==> src/rtl/valid_ready_reorder_buffer.sv <==
// -----------------------------------------------------------------------------
// valid_ready_reorder_buffer
//
// Restores issue order for transactions whose responses come back out of
// order. A requester reserves a slot in order and carries the granted index as
// a tag. The response is later written back by that index, in any order. The
// read side releases data strictly in reservation order, as soon as the oldest
// reserved entry has been filled.
//
// Ports
//   clock          rising-edge clock
//   resetn         asynchronous active-low reset
//   full / empty   occupancy flags, decoded from the registered count
//   reserve_*      reserve handshake; reserve_index is the granted slot
//   write_*        response write-back by index; write_error flags a dropped
//                  write (index out of range, not reserved, or already filled)
//   read_*         in-order drain of the oldest entry
// -----------------------------------------------------------------------------
module valid_ready_reorder_buffer #(
  parameter int WIDTH       = 8,
  parameter int DEPTH       = 8,
  parameter int INDEX_WIDTH = $clog2(DEPTH)
) (
  input  logic                   clock,
  input  logic                   resetn,
  output logic                   full,
  output logic                   empty,
  input  logic                   reserve_valid,
  output logic                   reserve_ready,
  output logic [INDEX_WIDTH-1:0] reserve_index,
  input  logic                   write_valid,
  input  logic [INDEX_WIDTH-1:0] write_index,
  input  logic [WIDTH-1:0]       write_data,
  output logic                   write_ready,
  output logic                   write_error,
  output logic                   read_valid,
  output logic [WIDTH-1:0]       read_data,
  input  logic                   read_ready
);

  localparam int CNT_WIDTH = $clog2(DEPTH + 1);
  localparam logic [INDEX_WIDTH-1:0] LAST_IDX  = INDEX_WIDTH'(DEPTH - 1);
  localparam logic [INDEX_WIDTH:0]   DEPTH_IDX = (INDEX_WIDTH + 1)'(DEPTH);
  localparam logic [CNT_WIDTH-1:0]   DEPTH_CNT = CNT_WIDTH'(DEPTH);

  logic [DEPTH-1:0]       r_reserved;
  logic [DEPTH-1:0]       r_filled;
  logic [WIDTH-1:0]       r_data [DEPTH];
  logic [INDEX_WIDTH-1:0] r_res_ptr;
  logic [INDEX_WIDTH-1:0] r_rd_ptr;
  logic [CNT_WIDTH-1:0]   r_count;

  logic w_reserve_hs;
  logic w_read_hs;
  logic w_index_ok;
  logic w_write_ok;

  // Pointers wrap at DEPTH-1, so non-power-of-two depths never produce an
  // index >= DEPTH.
  function automatic logic [INDEX_WIDTH-1:0] f_next(input logic [INDEX_WIDTH-1:0] p);
    return (p == LAST_IDX) ? '0 : p + 1'b1;
  endfunction

  assign full          = (r_count == DEPTH_CNT);
  assign empty         = (r_count == '0);
  assign reserve_ready = ~full;
  assign reserve_index = r_res_ptr;
  assign write_ready   = 1'b1;

  // A write is legal only into a reserved, still-unfilled slot. The slot being
  // reserved this cycle is not yet reserved, and the head being read is
  // already filled, so both same-cycle collisions are flagged here without any
  // extra logic.
  assign w_index_ok  = ({1'b0, write_index} < DEPTH_IDX);
  assign w_write_ok  = write_valid & w_index_ok & r_reserved[write_index] & ~r_filled[write_index];
  assign write_error = write_valid & ~w_write_ok;

  // Head-of-line: only the read-pointer entry is visible. Filled entries
  // behind an unfilled head stay hidden. An empty buffer has no filled flags,
  // so read_valid is low then.
  assign read_valid = r_filled[r_rd_ptr];
  assign read_data  = r_data[r_rd_ptr];

  assign w_reserve_hs = reserve_valid & reserve_ready;
  assign w_read_hs    = read_valid & read_ready;

  // NOTE: sequential state uses non-blocking assignments only, so every
  // update below sees the pre-edge values and statement order does not matter.
  always_ff @(posedge clock or negedge resetn) begin
    if (!resetn) begin
      r_reserved <= '0;
      r_filled   <= '0;
      r_res_ptr  <= '0;
      r_rd_ptr   <= '0;
      r_count    <= '0;
      // NOTE: the data array is reset as well, because read_data must read
      // zero straight out of reset. A reset-free RAM would leave it undefined.
      for (int i = 0; i < DEPTH; i++) r_data[i] <= '0;
    end else begin
      if (w_reserve_hs) begin
        r_reserved[r_res_ptr] <= 1'b1;
        r_filled[r_res_ptr]   <= 1'b0;
        r_res_ptr             <= f_next(r_res_ptr);
      end
      if (w_write_ok) begin
        r_filled[write_index] <= 1'b1;
        r_data[write_index]   <= write_data;
      end
      // The reserve slot is never the read slot here: equal pointers mean
      // empty (no read) or full (no reserve).
      if (w_read_hs) begin
        r_reserved[r_rd_ptr] <= 1'b0;
        r_filled[r_rd_ptr]   <= 1'b0;
        r_rd_ptr             <= f_next(r_rd_ptr);
      end
      unique case ({w_reserve_hs, w_read_hs})
        2'b10:   r_count <= r_count + CNT_WIDTH'(1);
        2'b01:   r_count <= r_count - CNT_WIDTH'(1);
        default: r_count <= r_count;
      endcase
    end
  end

endmodule

==> config.mk <==
export PLATFORM = ihp-sg13g2
export DESIGN_NAME = valid_ready_reorder_buffer
export DESIGN_NICKNAME = d
export VERILOG_FILES = /design/src/rtl/valid_ready_reorder_buffer.sv
export SDC_FILE = /design/constraint.sdc
export NUM_CORES = 1
export LEC_CHECK = 0
export ABC_AREA = 1
export ABC_CLOCK_PERIOD_IN_PS = 1400
export BUFFER_PORTS_ARGS = -buffer_cell sg13g2_buf_4
export CORE_ASPECT_RATIO = 2
export CORE_UTILIZATION = 45
export CTS_BUF_LIST = sg13g2_buf_16
export DETAILED_ROUTE_END_ITERATION = 6
export GPL_TIMING_DRIVEN = 0
export MAX_ROUTING_LAYER = Metal4
export PLACE_DENSITY = 0.67
export SYNTH_ARGS = -nofsm -noshare
export SYNTH_HDL_FRONTEND = slang
export SYNTH_SLANG_ARGS = --single-unit
==> constraint.sdc <==
create_clock -name clock -period 1.4 [get_ports clock]
set_input_delay 0.42 -clock clock [delete_from_list [all_inputs] [get_ports clock]]
set_output_delay 0.42 -clock clock [all_outputs]
set_load 0.01 [all_outputs]
==> results of run 1 <==
## stage by stage
| stage | hold slack, ns | total power [mW] | worst slack (ns) | cell area [µm²] |
|---|---|---|---|---|
| global placement | 0.2747 | 8.266 | -0.3874 | 8713 |
| floorplan | 0.2635 | 7.205 | -0.1086 | 8379 |
| global route | 0.2978 | 13.35 | -0.5493 | 11760 |
| detailed placement | 0.2779 | 8.441 | -0.9086 | 8981 |
| finish | 0.2828 | 12.86 | -0.4914 | 11760 |
| CTS | 0.2846 | 12.15 | -0.3254 | 11300 |
## where the power goes
| group | switching (mW) | internal, mW | total (mW) |
|---|---|---|---|
| registers | 0.503 | 5.14 | 5.64 |
| clock network | 0.814 | 1.76 | 2.58 |
| logic | 2.12 | 2.52 | 4.64 |
## Yosys cell counts
library cell / instances / share of area [%]
and2_1: 1 / 0.11
mux2_1: 1 / 0.22
a21oi_1: 27 / 2.9
dfrbpq_1: 90 / 53
nand3_1: 18 / 1.9
or3_1: 1 / 0.15
tiehi: 1 / 0.087
buf_1: 12 / 1.0
nand4_1: 9 / 1.2
nand2b_2: 1 / 0.17
inv_4: 4 / 0.52
nand2_1: 239 / 21
xor2_1: 1 / 0.17
nor3_1: 5 / 0.54
nand2_2: 12 / 1.6
buf_2: 1 / 0.11
nand2b_1: 14 / 1.5
buf_8: 4 / 1.1
buf_4: 3 / 0.52
inv_1: 35 / 2.3
o21ai_1: 7 / 0.76
nor2_1: 18 / 1.6
inv_2: 2 / 0.17
nor2b_1: 5 / 0.54
nor2_2: 3 / 0.39
xnor2_1: 7 / 1.2
a22oi_1: 21 / 2.7
nor3_2: 16 / 3.1
## state kept, by name, summed over array words and instances (netlist names)
name and count:
r_reserved 8, r_filled 8, r_rd_ptr 3, r_count 4, r_data 64, reserve_index 3
## worst paths after layout
kind / from / endpoint
worst max-delay path: write_index[0] / write_error
max in group asynchronous: resetn / r_data[57]$_DFFE_PN0P_
min in group asynchronous: resetn / r_reserved[7]$_DFF_PN0_
worst min-delay path: r_data[58]$_DFFE_PN0P_ / r_data[58]$_DFFE_PN0P_
worst max register to register: r_rd_ptr[0]$_DFFE_PN0P_ / r_count[3]$_DFFE_PN0P_
worst min register to register: r_data[58]$_DFFE_PN0P_ / r_data[58]$_DFFE_PN0P_
## what timing repair did
action                                  4_1_cts  5_1_grt
endpoints found under the setup margin       97       97
hold buffers                                  0        0
pin swaps                                    44       24
gates resized for setup                     123       62
setup buffers                                78       16
## routing by layer
layer   GRT usage, %  routed length [µm]  up-vias
Metal1             -                   -     2186
Metal2         30.25               11900     2258
Metal3         11.84                7645      325
Metal4         2.610                3381        0
Metal5             -                   0        -
## cells by family (layout without fill, tap and decap cells)
kind of cell | after synthesis | in the layout | share of synthesized area [%]
other | 1 | 1 | 0.08666
XOR/XNOR | 8 | 8 | 1.387
AND/OR/NAND/NOR | 342 | 342 | 33.50
AO/OA/AOI/OAI | 55 | 55 | 6.404
multiplexers | 1 | 1 | 0.2167
flip-flops | 90 | 90 | 52.65
buffers and inverters | 61 | 224 | 5.763
## worst max-delay path, delay by kind of cell
kind,cells,cell delay [ns]
compound gates,1,0.11
simple gates,5,0.42
buf+inv,6,0.52
## cell usage in the layout, fill, tap and decap left out, types with 21 or more instances in the layout
master    instances
a22oi_1          21
buf_1            64
buf_16           34
buf_4            28
buf_8            33
dfrbpq_1         88
inv_1            38
nand2_1         220
nand2_2          31
## final cells by class
type / count / share of cell area, %
buffer: 17 / 2.375
sequential: 90 / 37.51
clock buffer: 17 / 6.556
clock inverter: 6 / 0.2776
multi-input combinational: 406 / 31.28
inverter: 41 / 2.345
timing repair buffer: 143 / 19.59
tie: 1 / 0.06170
==> metrics, run 1 <==
status complete, but fails checks; violated checks max-fanout violations, negative setup slack; Synth Net Count 574; cells along the critical path buf_16, buf_4, nor3_2, a22oi_1, nand3_1, nor2_1, buf_4, buf_16, nor2_2, buf_8, nor2_2, buf_8; post-synthesis cell type count 28; layout net count 733; period utilization 135.1%; Setup crit end kind output pin; Finished Layout Cells 721; clk buf depth 2; IO Pins 33; Worst Setup Slack, final -0.4914 ns; multi-input logic area 3680 µm²; Rows 50; number of synthesized register bits 90; Post-Syn Area 8375 µm²; core footprint 18,140 µm²; clk slew on worst S/H paths 0.02 ns; GPL Wtd Cong 0.5786; Max-Cap Viols 0; Final HPWL DP 14.31 mm; Worst Path Arrival 1.47 ns; Critical Path Fanout Max 3; TritonCTS Sinks 90; max-fanout violation count 1; Tmin final 1.891 ns; total grt overflow 0; Die ar. 29,960 µm²; WS Path Type input port to output pin; final wirelength 22.93 mm; Hold Crit Depth 2; iteration count of the initial detailed-routing pass 4; Fill cells 840; vias per cell 6.614; pins over their slew limit 0; worst-skew pair later-pin latency 0.22 ns; Syn Inst Count 558; Final Util 64.83%; sequential share of the synthesized area 52.65%; Routed Antenna Nets 0; Worst-Margin Slew 0.3460 ns; R2R Setup Slk -0.18 ns; Slew HR 86.20%; RSZ-0062 raised after global routing true; PortBufs 23; Die X 131.5 µm; Required @ worst endpoint 0.98 ns; DP Cell Count 618; largest net degree at the start of global routing 17; worst hold path type flop to flop; Worst VDD drop 14.19 mV; tap cells 0; Register Area 4413 µm²; CP peak stage delay 0.15 ns; Final setup viols 97; Pwr Density 1093 nW/µm²; Leak Pwr 519.0 nW; synthesized area per cell 15.01 µm²; antenna cells 0; first-pass GRT wire length 33.20 mm; Routed WL per cell 31.80 µm; Post-Route Skew 0.009887 ns; CP Launch Type input port; number of DRC markers in iteration 0 400; synthesis-to-finish area growth 40.45%; setup total negative slack -24.30 ns; total track usage 14.58%; Warnings, synthesis 1; vias 4,769; vias in the first global route 4,428; achievable frequency 0.5287 GHz; worst-path cell with the longest stage delay buf_4; initial antenna violation count 0; cts bufs inserted 17; R2R cell count 17; clock root cell buf_16; layout cell share with drive strength beyond 1 28.29%; H-Tree Depth 4; die height 227.9 µm; Fin. Hold Viols 0; initial cell density of the core 46.16%; DRC Markers 0; CTS tree built
No activity file was read; power rests on OpenSTA's default activity.
==> inputs of run 2 (changes only) <==
--- a/config.mk
+++ b/config.mk
@@ -6,7 +6,6 @@
 export NUM_CORES = 1
 export LEC_CHECK = 0
 export ABC_AREA = 1
-export ABC_CLOCK_PERIOD_IN_PS = 1400
 export BUFFER_PORTS_ARGS = -buffer_cell sg13g2_buf_4
 export CORE_ASPECT_RATIO = 2
 export CORE_UTILIZATION = 45
@@ -14,7 +13,6 @@
 export DETAILED_ROUTE_END_ITERATION = 6
 export GPL_TIMING_DRIVEN = 0
 export MAX_ROUTING_LAYER = Metal4
-export PLACE_DENSITY = 0.67
 export SYNTH_ARGS = -nofsm -noshare
 export SYNTH_HDL_FRONTEND = slang
 export SYNTH_SLANG_ARGS = --single-unit
==> constraint.sdc (replaced) <==
create_clock -name clock -period 2.3 [get_ports clock]
set_input_delay 0.69 -clock clock [delete_from_list [all_inputs] [get_ports clock]]
set_output_delay 0.69 -clock clock [all_outputs]
set_load 0.01 [all_outputs]
==> run 2 against run 1 <==
Effect of this change:
- register-to-register slack improved by 0.81 ns
- first-iteration DRC count decreased by 17%
- flip-flop and latch count unchanged
- wire length decreased by 16%
- critical path type unchanged
- clock skew increased by 0.0010 ns
- worst hold slack improved by 0.00066 ns
- power decreased by 47%
- the run still ends with max-fanout violations, negative setup slack unresolved
- count of clock-buffer cells in the layout unchanged
- via count decreased by 13%
- highest routed layer unchanged
- non-clock buffer count decreased by 67
- largest power group unchanged
- clock power decreased by 40%
- die area unchanged
==> metrics, run 2 (synthesis results as in run 1) <==
clk buf depth 2; WS Path Type input port to output pin; Hold Crit Start r_data[58]$_DFFE_PN0P_; Hold WS 0.2835 ns; setup total negative slack -0.002686 ns; number of DRC markers in iteration 0 334; Finished Layout Cells 654; Rows 50; hold buffer count at CTS 0; max-fanout violation count 1; clk slew on worst S/H paths 0.02 ns; largest registers r_data: 64 flops, r_filled: 8 flops, r_reserved: 8 flops; Die ar. 29,960 µm²; antenna cells 0; pins over their slew limit 0; violated checks max-fanout violations, negative setup slack; Pwr Density 671.7 nW/µm²; Routed WL per cell 29.31 µm; first-pass GRT wire length 29.21 mm; PortBufs 23; Required @ worst endpoint 1.61 ns; core footprint 18,140 µm²; vias per cell 6.358; Max-Cap Viols 0; Final HPWL DP 14.72 mm; cts bufs inserted 17; die height 227.9 µm; worst hold path type flop to flop; layout net count 666; worst-skew pair later-pin latency 0.22 ns; total track usage 12.76%; Worst-Margin Slew 0.3736 ns; Slew HR 85.10%; Fin. Hold Viols 0; DP Cell Count 618; H-Tree Depth 4; most common cell after layout, fill and taps aside nand2_1; iteration count of the initial detailed-routing pass 4; clock root cell buf_16; synthesis-to-finish area growth 20.43%; IO Pins 33; Crit. Startpoint write_index[0]; vias in the first global route 4,046; status complete, but fails checks; Critical Path Fanout Max 8; CP Launch Type input port; tap cells 0; layout cell share with drive strength beyond 1 15.60%; initial cell density of the core 46.16%; Worst Setup Slack, final -0.002686 ns; Post-Route Skew 0.01090 ns; Die X 131.5 µm; Place WS -0.5182 ns; Largest register FFs 64; final wirelength 19.17 mm; Routed Antenna Nets 0; worst reg2reg startpoint r_filled[5]$_DFF_PN0_; RSZ-0062 raised after global routing true; CTS tree built; Most flops, register r_data; DRC Markers 0; Fill cells 1,017; TritonCTS Sinks 90; commonest cells after routing, fill and taps aside 238 x nand2_1, 90 x dfrbpq_1, 50 x buf_1; initial antenna violation count 0; vias 4,158; Worst Path Arrival 1.61 ns; Setup crit end kind output pin; GPL Wtd Cong 0.6061; achievable frequency 0.4343 GHz; period utilization 100.1%; Final setup viols 1; Final Util 55.59%; largest net degree at the start of global routing 17; Leak Pwr 564.3 nW; Worst VDD drop 23.61 mV; total grt overflow 0; Tmin final 2.303 ns
run 2: cell types whose count changed in the layout (fill, tap and decap cells not counted), sizes merged:
cell  previous run  this run
buf            177       110
run 2: cell type report:
cell class | count | area, µm² | area share (%)
Sequential cell | 90 | 4409 | 43.71
Multi-Input combinational cell | 406 | 3489 | 34.59
Timing Repair Buffer | 74 | 885.4 | 8.779
Clock buffer | 17 | 771.1 | 7.645
Inverter | 41 | 272.2 | 2.698
Buffer | 19 | 219.5 | 2.177
Clock inverter | 6 | 32.66 | 0.3238
Tie cell | 1 | 7.258 | 0.07196
run 2: path summary, 6_finish.rpt:
path | cells after the start | end | slack, ns
worst max register to register | 14 | r_data[25]$_DFFE_PN0P_ | 0.63
max in group asynchronous | 4 | r_data[31]$_DFFE_PN0P_ | 0.87
worst max-delay path | 14 | write_error | -0.003
worst min register to register | 2 | r_data[58]$_DFFE_PN0P_ | 0.28
worst min-delay path | 2 | r_data[58]$_DFFE_PN0P_ | 0.28
min in group asynchronous | 2 | r_data[49]$_DFFE_PN0P_ | 0.88
run 2: worst max-delay path, cell delays in order:
cell     delay [ns]
buf_16         0.06
inv_8          0.03
nor3_2         0.04
nand2_1        0.04
nand2_1        0.06
a21oi_1        0.07
nand4_1        0.10
buf_2          0.11
buf_8          0.09
nor2_2         0.06
buf_8          0.08
buf_16         0.06
nor2_2         0.03
buf_8          0.07
run 2: repair_timing:
item                                    4_1_cts  5_1_grt
cloned                                        0        0
hold endpoints to repair                      0        0
endpoints found under the setup margin        4        9
setup buffers                                12        4
resized for setup                            27        9
pin swaps                                    12       11
run 2: power breakdown:
| group | switching, mW | internal (mW) | total (mW) |
|---|---|---|---|
| registers | 0.285 | 3.13 | 3.41 |
| logic | 0.984 | 0.816 | 1.80 |
| clock network | 0.491 | 1.07 | 1.56 |
run 2: routing by layer:
| metal | GRT usage [%] | vias up | wire, µm | part of all wire, % |
|---|---|---|---|---|
| Metal1 | - | 2045 | - | - |
| Metal2 | 27.20 | 1947 | 10870 | 57 |
| Metal3 | 10.79 | 166 | 6764 | 35 |
| Metal4 | 0.9809 | 0 | 1539 | 8.0 |
| Metal5 | - | - | 0 | 0 |
run 2: per-stage QoR:
step | total power, mW | area (µm²)
finish | 6.775 | 10090
global route | 7.082 | 10090
CTS | 6.804 | 10100
detailed placement | 5.149 | 8978
global placement | 5.027 | 8709
floorplan | 4.385 | 8375
==> inputs of run 3 (changes only) <==
--- a/config.mk
+++ b/config.mk
@@ -5,7 +5,6 @@
 export SDC_FILE = /design/constraint.sdc
 export NUM_CORES = 1
 export LEC_CHECK = 0
-export ABC_AREA = 1
 export BUFFER_PORTS_ARGS = -buffer_cell sg13g2_buf_4
 export CORE_ASPECT_RATIO = 2
 export CORE_UTILIZATION = 45
==> run 3 against run 2 <==
Effect of this change:
- the flow finishes with violations (max-fanout violations)
- clock power hardly changed
- non-clock buffer count grew 4
- via count fell by 18%
- cell count fell by 28%
- synthesized area down 1.1%
- register-to-register slack about the same
- critical path type is now flop to output pin
==> metrics, run 3 <==
Max-Cap Viols 0; Setup crit end kind output pin; Final setup viols 0; CTS tree built; violated checks max-fanout violations; Hold Crit Start r_reserved[0]$_DFF_PN0_; Worst Path Arrival 1.52 ns; H-Tree Depth 4; Syn Inst Count 390; Post-Syn Area 8279 µm²; antenna cells 0; initial antenna violation count 0; period utilization 96.18%; clk buf depth 2; Worst-Margin Slew 0.3679 ns; Required @ worst endpoint 1.61 ns; sequential share of the synthesized area 53.26%; core footprint 18,050 µm²; Slew HR 85.33%; iteration count of the initial detailed-routing pass 4; synthesized area per cell 21.23 µm²; worst reg2reg startpoint r_rd_ptr[0]$_DFFE_PN0P_; Final Cell Area 9687 µm²; GPL Wtd Cong 0.6045; Hold Path End r_reserved[0]$_DFF_PN0_; multi-input logic area 3324 µm²; Warnings, synthesis 1; Die X 130.9 µm; Critical Path Fanout Max 8; layout cell share with drive strength beyond 1 15.04%; Synth top area share 53.26%; Fin. Hold Viols 0; synth cell count leaders 90 x dfrbpq_1, 77 x mux2_1, 23 x a21oi_1; Metal4 WL 2.287 mm; vias 3,427; clk slew on worst S/H paths 0.02 ns; Worst Setup Slack, final 0.08792 ns; reg-to-reg endpoint r_count[1]$_DFFE_PN0P_; layout net count 484; Worst VDD drop 14.79 mV; Die ar. 29,690 µm²; Largest register FFs 64; achievable frequency 0.4521 GHz; synthesis-to-finish area growth 17.01%; Final HPWL DP 13.84 mm; RSZ-0062 raised after global routing false; Fill cells 970; post-synthesis cell type count 32; worst-skew pair later-pin latency 0.22 ns; total grt overflow 0; R2R cell count 9; Rows 50; max-fanout violation count 1; IO Pins 33; CP Launch Type flop; largest registers r_data: 64 flops, r_filled: 8 flops, r_reserved: 8 flops; top cells by area, synth dfrbpq_1 53%, mux2_1 17%, mux4_1 5.1%; number of synthesized register bits 90; count leader, synth dfrbpq_1; final wirelength 17.79 mm; first-pass GRT wire length 26.83 mm; Tmin final 2.212 ns; PortBufs 20; Pwr Density 732.1 nW/µm²; tap cells 0; Synth Net Count 406; Register Area 4409 µm²; initial cell density of the core 45.86%; cts bufs inserted 17; Routed Antenna Nets 0; vias per cell 7.261; Most flops, register r_data; DR WL Metal3 6.215 mm; most common cell after layout, fill and taps aside dfrbpq_1; Cell Area, Placed 8845 µm²; dominant synthesized flop cell dfrbpq_1; R2R Setup Slk 0.62 ns; Hold Crit Depth 2; DRC Markers 0; WS Path Type flop to output pin; pins over their slew limit 0; TritonCTS Sinks 90; clock root cell buf_16; Hold WS 0.2861 ns; number of DRC markers in iteration 0 254; die height 226.8 µm; commonest cells after routing, fill and taps aside 90 x dfrbpq_1, 77 x mux2_1, 50 x buf_1; Place WS -0.04349 ns; total track usage 12.06%; Leak Pwr 591.8 nW; vias in the first global route 3,432; Post-Route Skew 0.006810 ns; Metal2 WL 9.288 mm; largest net degree at the start of global routing 17; Routed WL per cell 37.69 µm; biggest area consumer among synthesized cells dfrbpq_1; status complete, but fails checks; worst hold path type flop to flop
## run 3: cell count changes after synthesis, sizes merged, moves of 4 or more
| cell | change |
|---|---|
| nand2 | -235 |
| mux2 | +76 |
| inv | -19 |
| buf | +18 |
| nor3 | -17 |
| mux4 | +11 |
| a22oi | -10 |
| a221oi | +9 |
| nor4 | +9 |
| nand2b | -8 |
| and2 | +6 |
| nor2b | -5 |
| nand3 | -4 |
## run 3: how the worst max path moves through the flow
stage                                       start           end  slack, ns  cells after the start
after global placement             write_index[0]   write_error       0.16                      7
after CTS                          write_index[0]   write_error      0.005                      8
after floorplan                    write_index[0]   write_error       0.34                      6
final                     r_rd_ptr[0]$_DFFE_PN0P_  read_data[3]       0.09                      8
after global routing      r_rd_ptr[2]$_DFFE_PN0P_  read_data[5]       0.01                      8
after detailed placement           write_index[1]   write_error      -0.04                      7
## run 3: through the flow
stage,total power [mW],setup TNS [ns],cells,utilization [%]
floorplan,4.713,0,390,-
global placement,5.394,0,410,47.47
detailed placement,5.522,-0.04349,448,49.00
CTS,7.104,0,471,53.49
global route,7.406,0,472,53.66
finish,7.092,0,472,53.66
## run 3: repair_timing
item                                    CTS  global route
resized for setup                         4             9
hold buffers                              0             0
setup buffers                             0             1
pin swaps                                 0             1
endpoints found under the setup margin    9             7
hold endpoints to repair                  0             0
## run 3: cell families (layout without fill, tap and decap cells)
| family | Yosys count | count (layout) | synth area share, % |
|---|---|---|---|
| xor gates and xnor gates | 10 | 10 | 1.753 |
| DFF | 90 | 90 | 53.26 |
| and+or+nand+nor | 87 | 87 | 9.468 |
| AOI/OAI and AO/OA | 54 | 54 | 6.899 |
| other | 1 | 1 | 0.08767 |
| muxes | 88 | 88 | 21.94 |
| buffers and inverters | 60 | 142 | 6.597 |
## run 3: routing by layer
layer | GRT usage [%] | up-vias | share of wire [%]
Metal1 | - | 1639 | -
Metal2 | 25.22 | 1634 | 52
Metal3 | 9.937 | 154 | 35
Metal4 | 1.756 | 0 | 13
Metal5 | - | - | 0
## run 3: power breakdown
part	switching, mW	total (mW)	internal (mW)
sequential	0.311	3.46	3.15
clock	0.486	1.56	1.07
combinational	0.955	2.07	1.11
## run 3: cell type report
class	instances	share of cell area [%]
multi-input cells	239	34.31
flip-flops and latches	90	45.51
plain buffers	38	4.402
inverters	22	1.255
tie cells	1	0.07492
repair buffers	59	6.143
clock inverters	6	0.3371
clock buffers	17	7.960
## run 3: worst max-delay path, stage by stage (launching register included)
cell and delay (ns):
dfrbpq_1 0.25, buf_8 0.11, buf_2 0.17, inv_1 0.10, buf_1 0.14, buf_2 0.17
a221oi_1 0.17, o21ai_1 0.11, buf_4 0.10
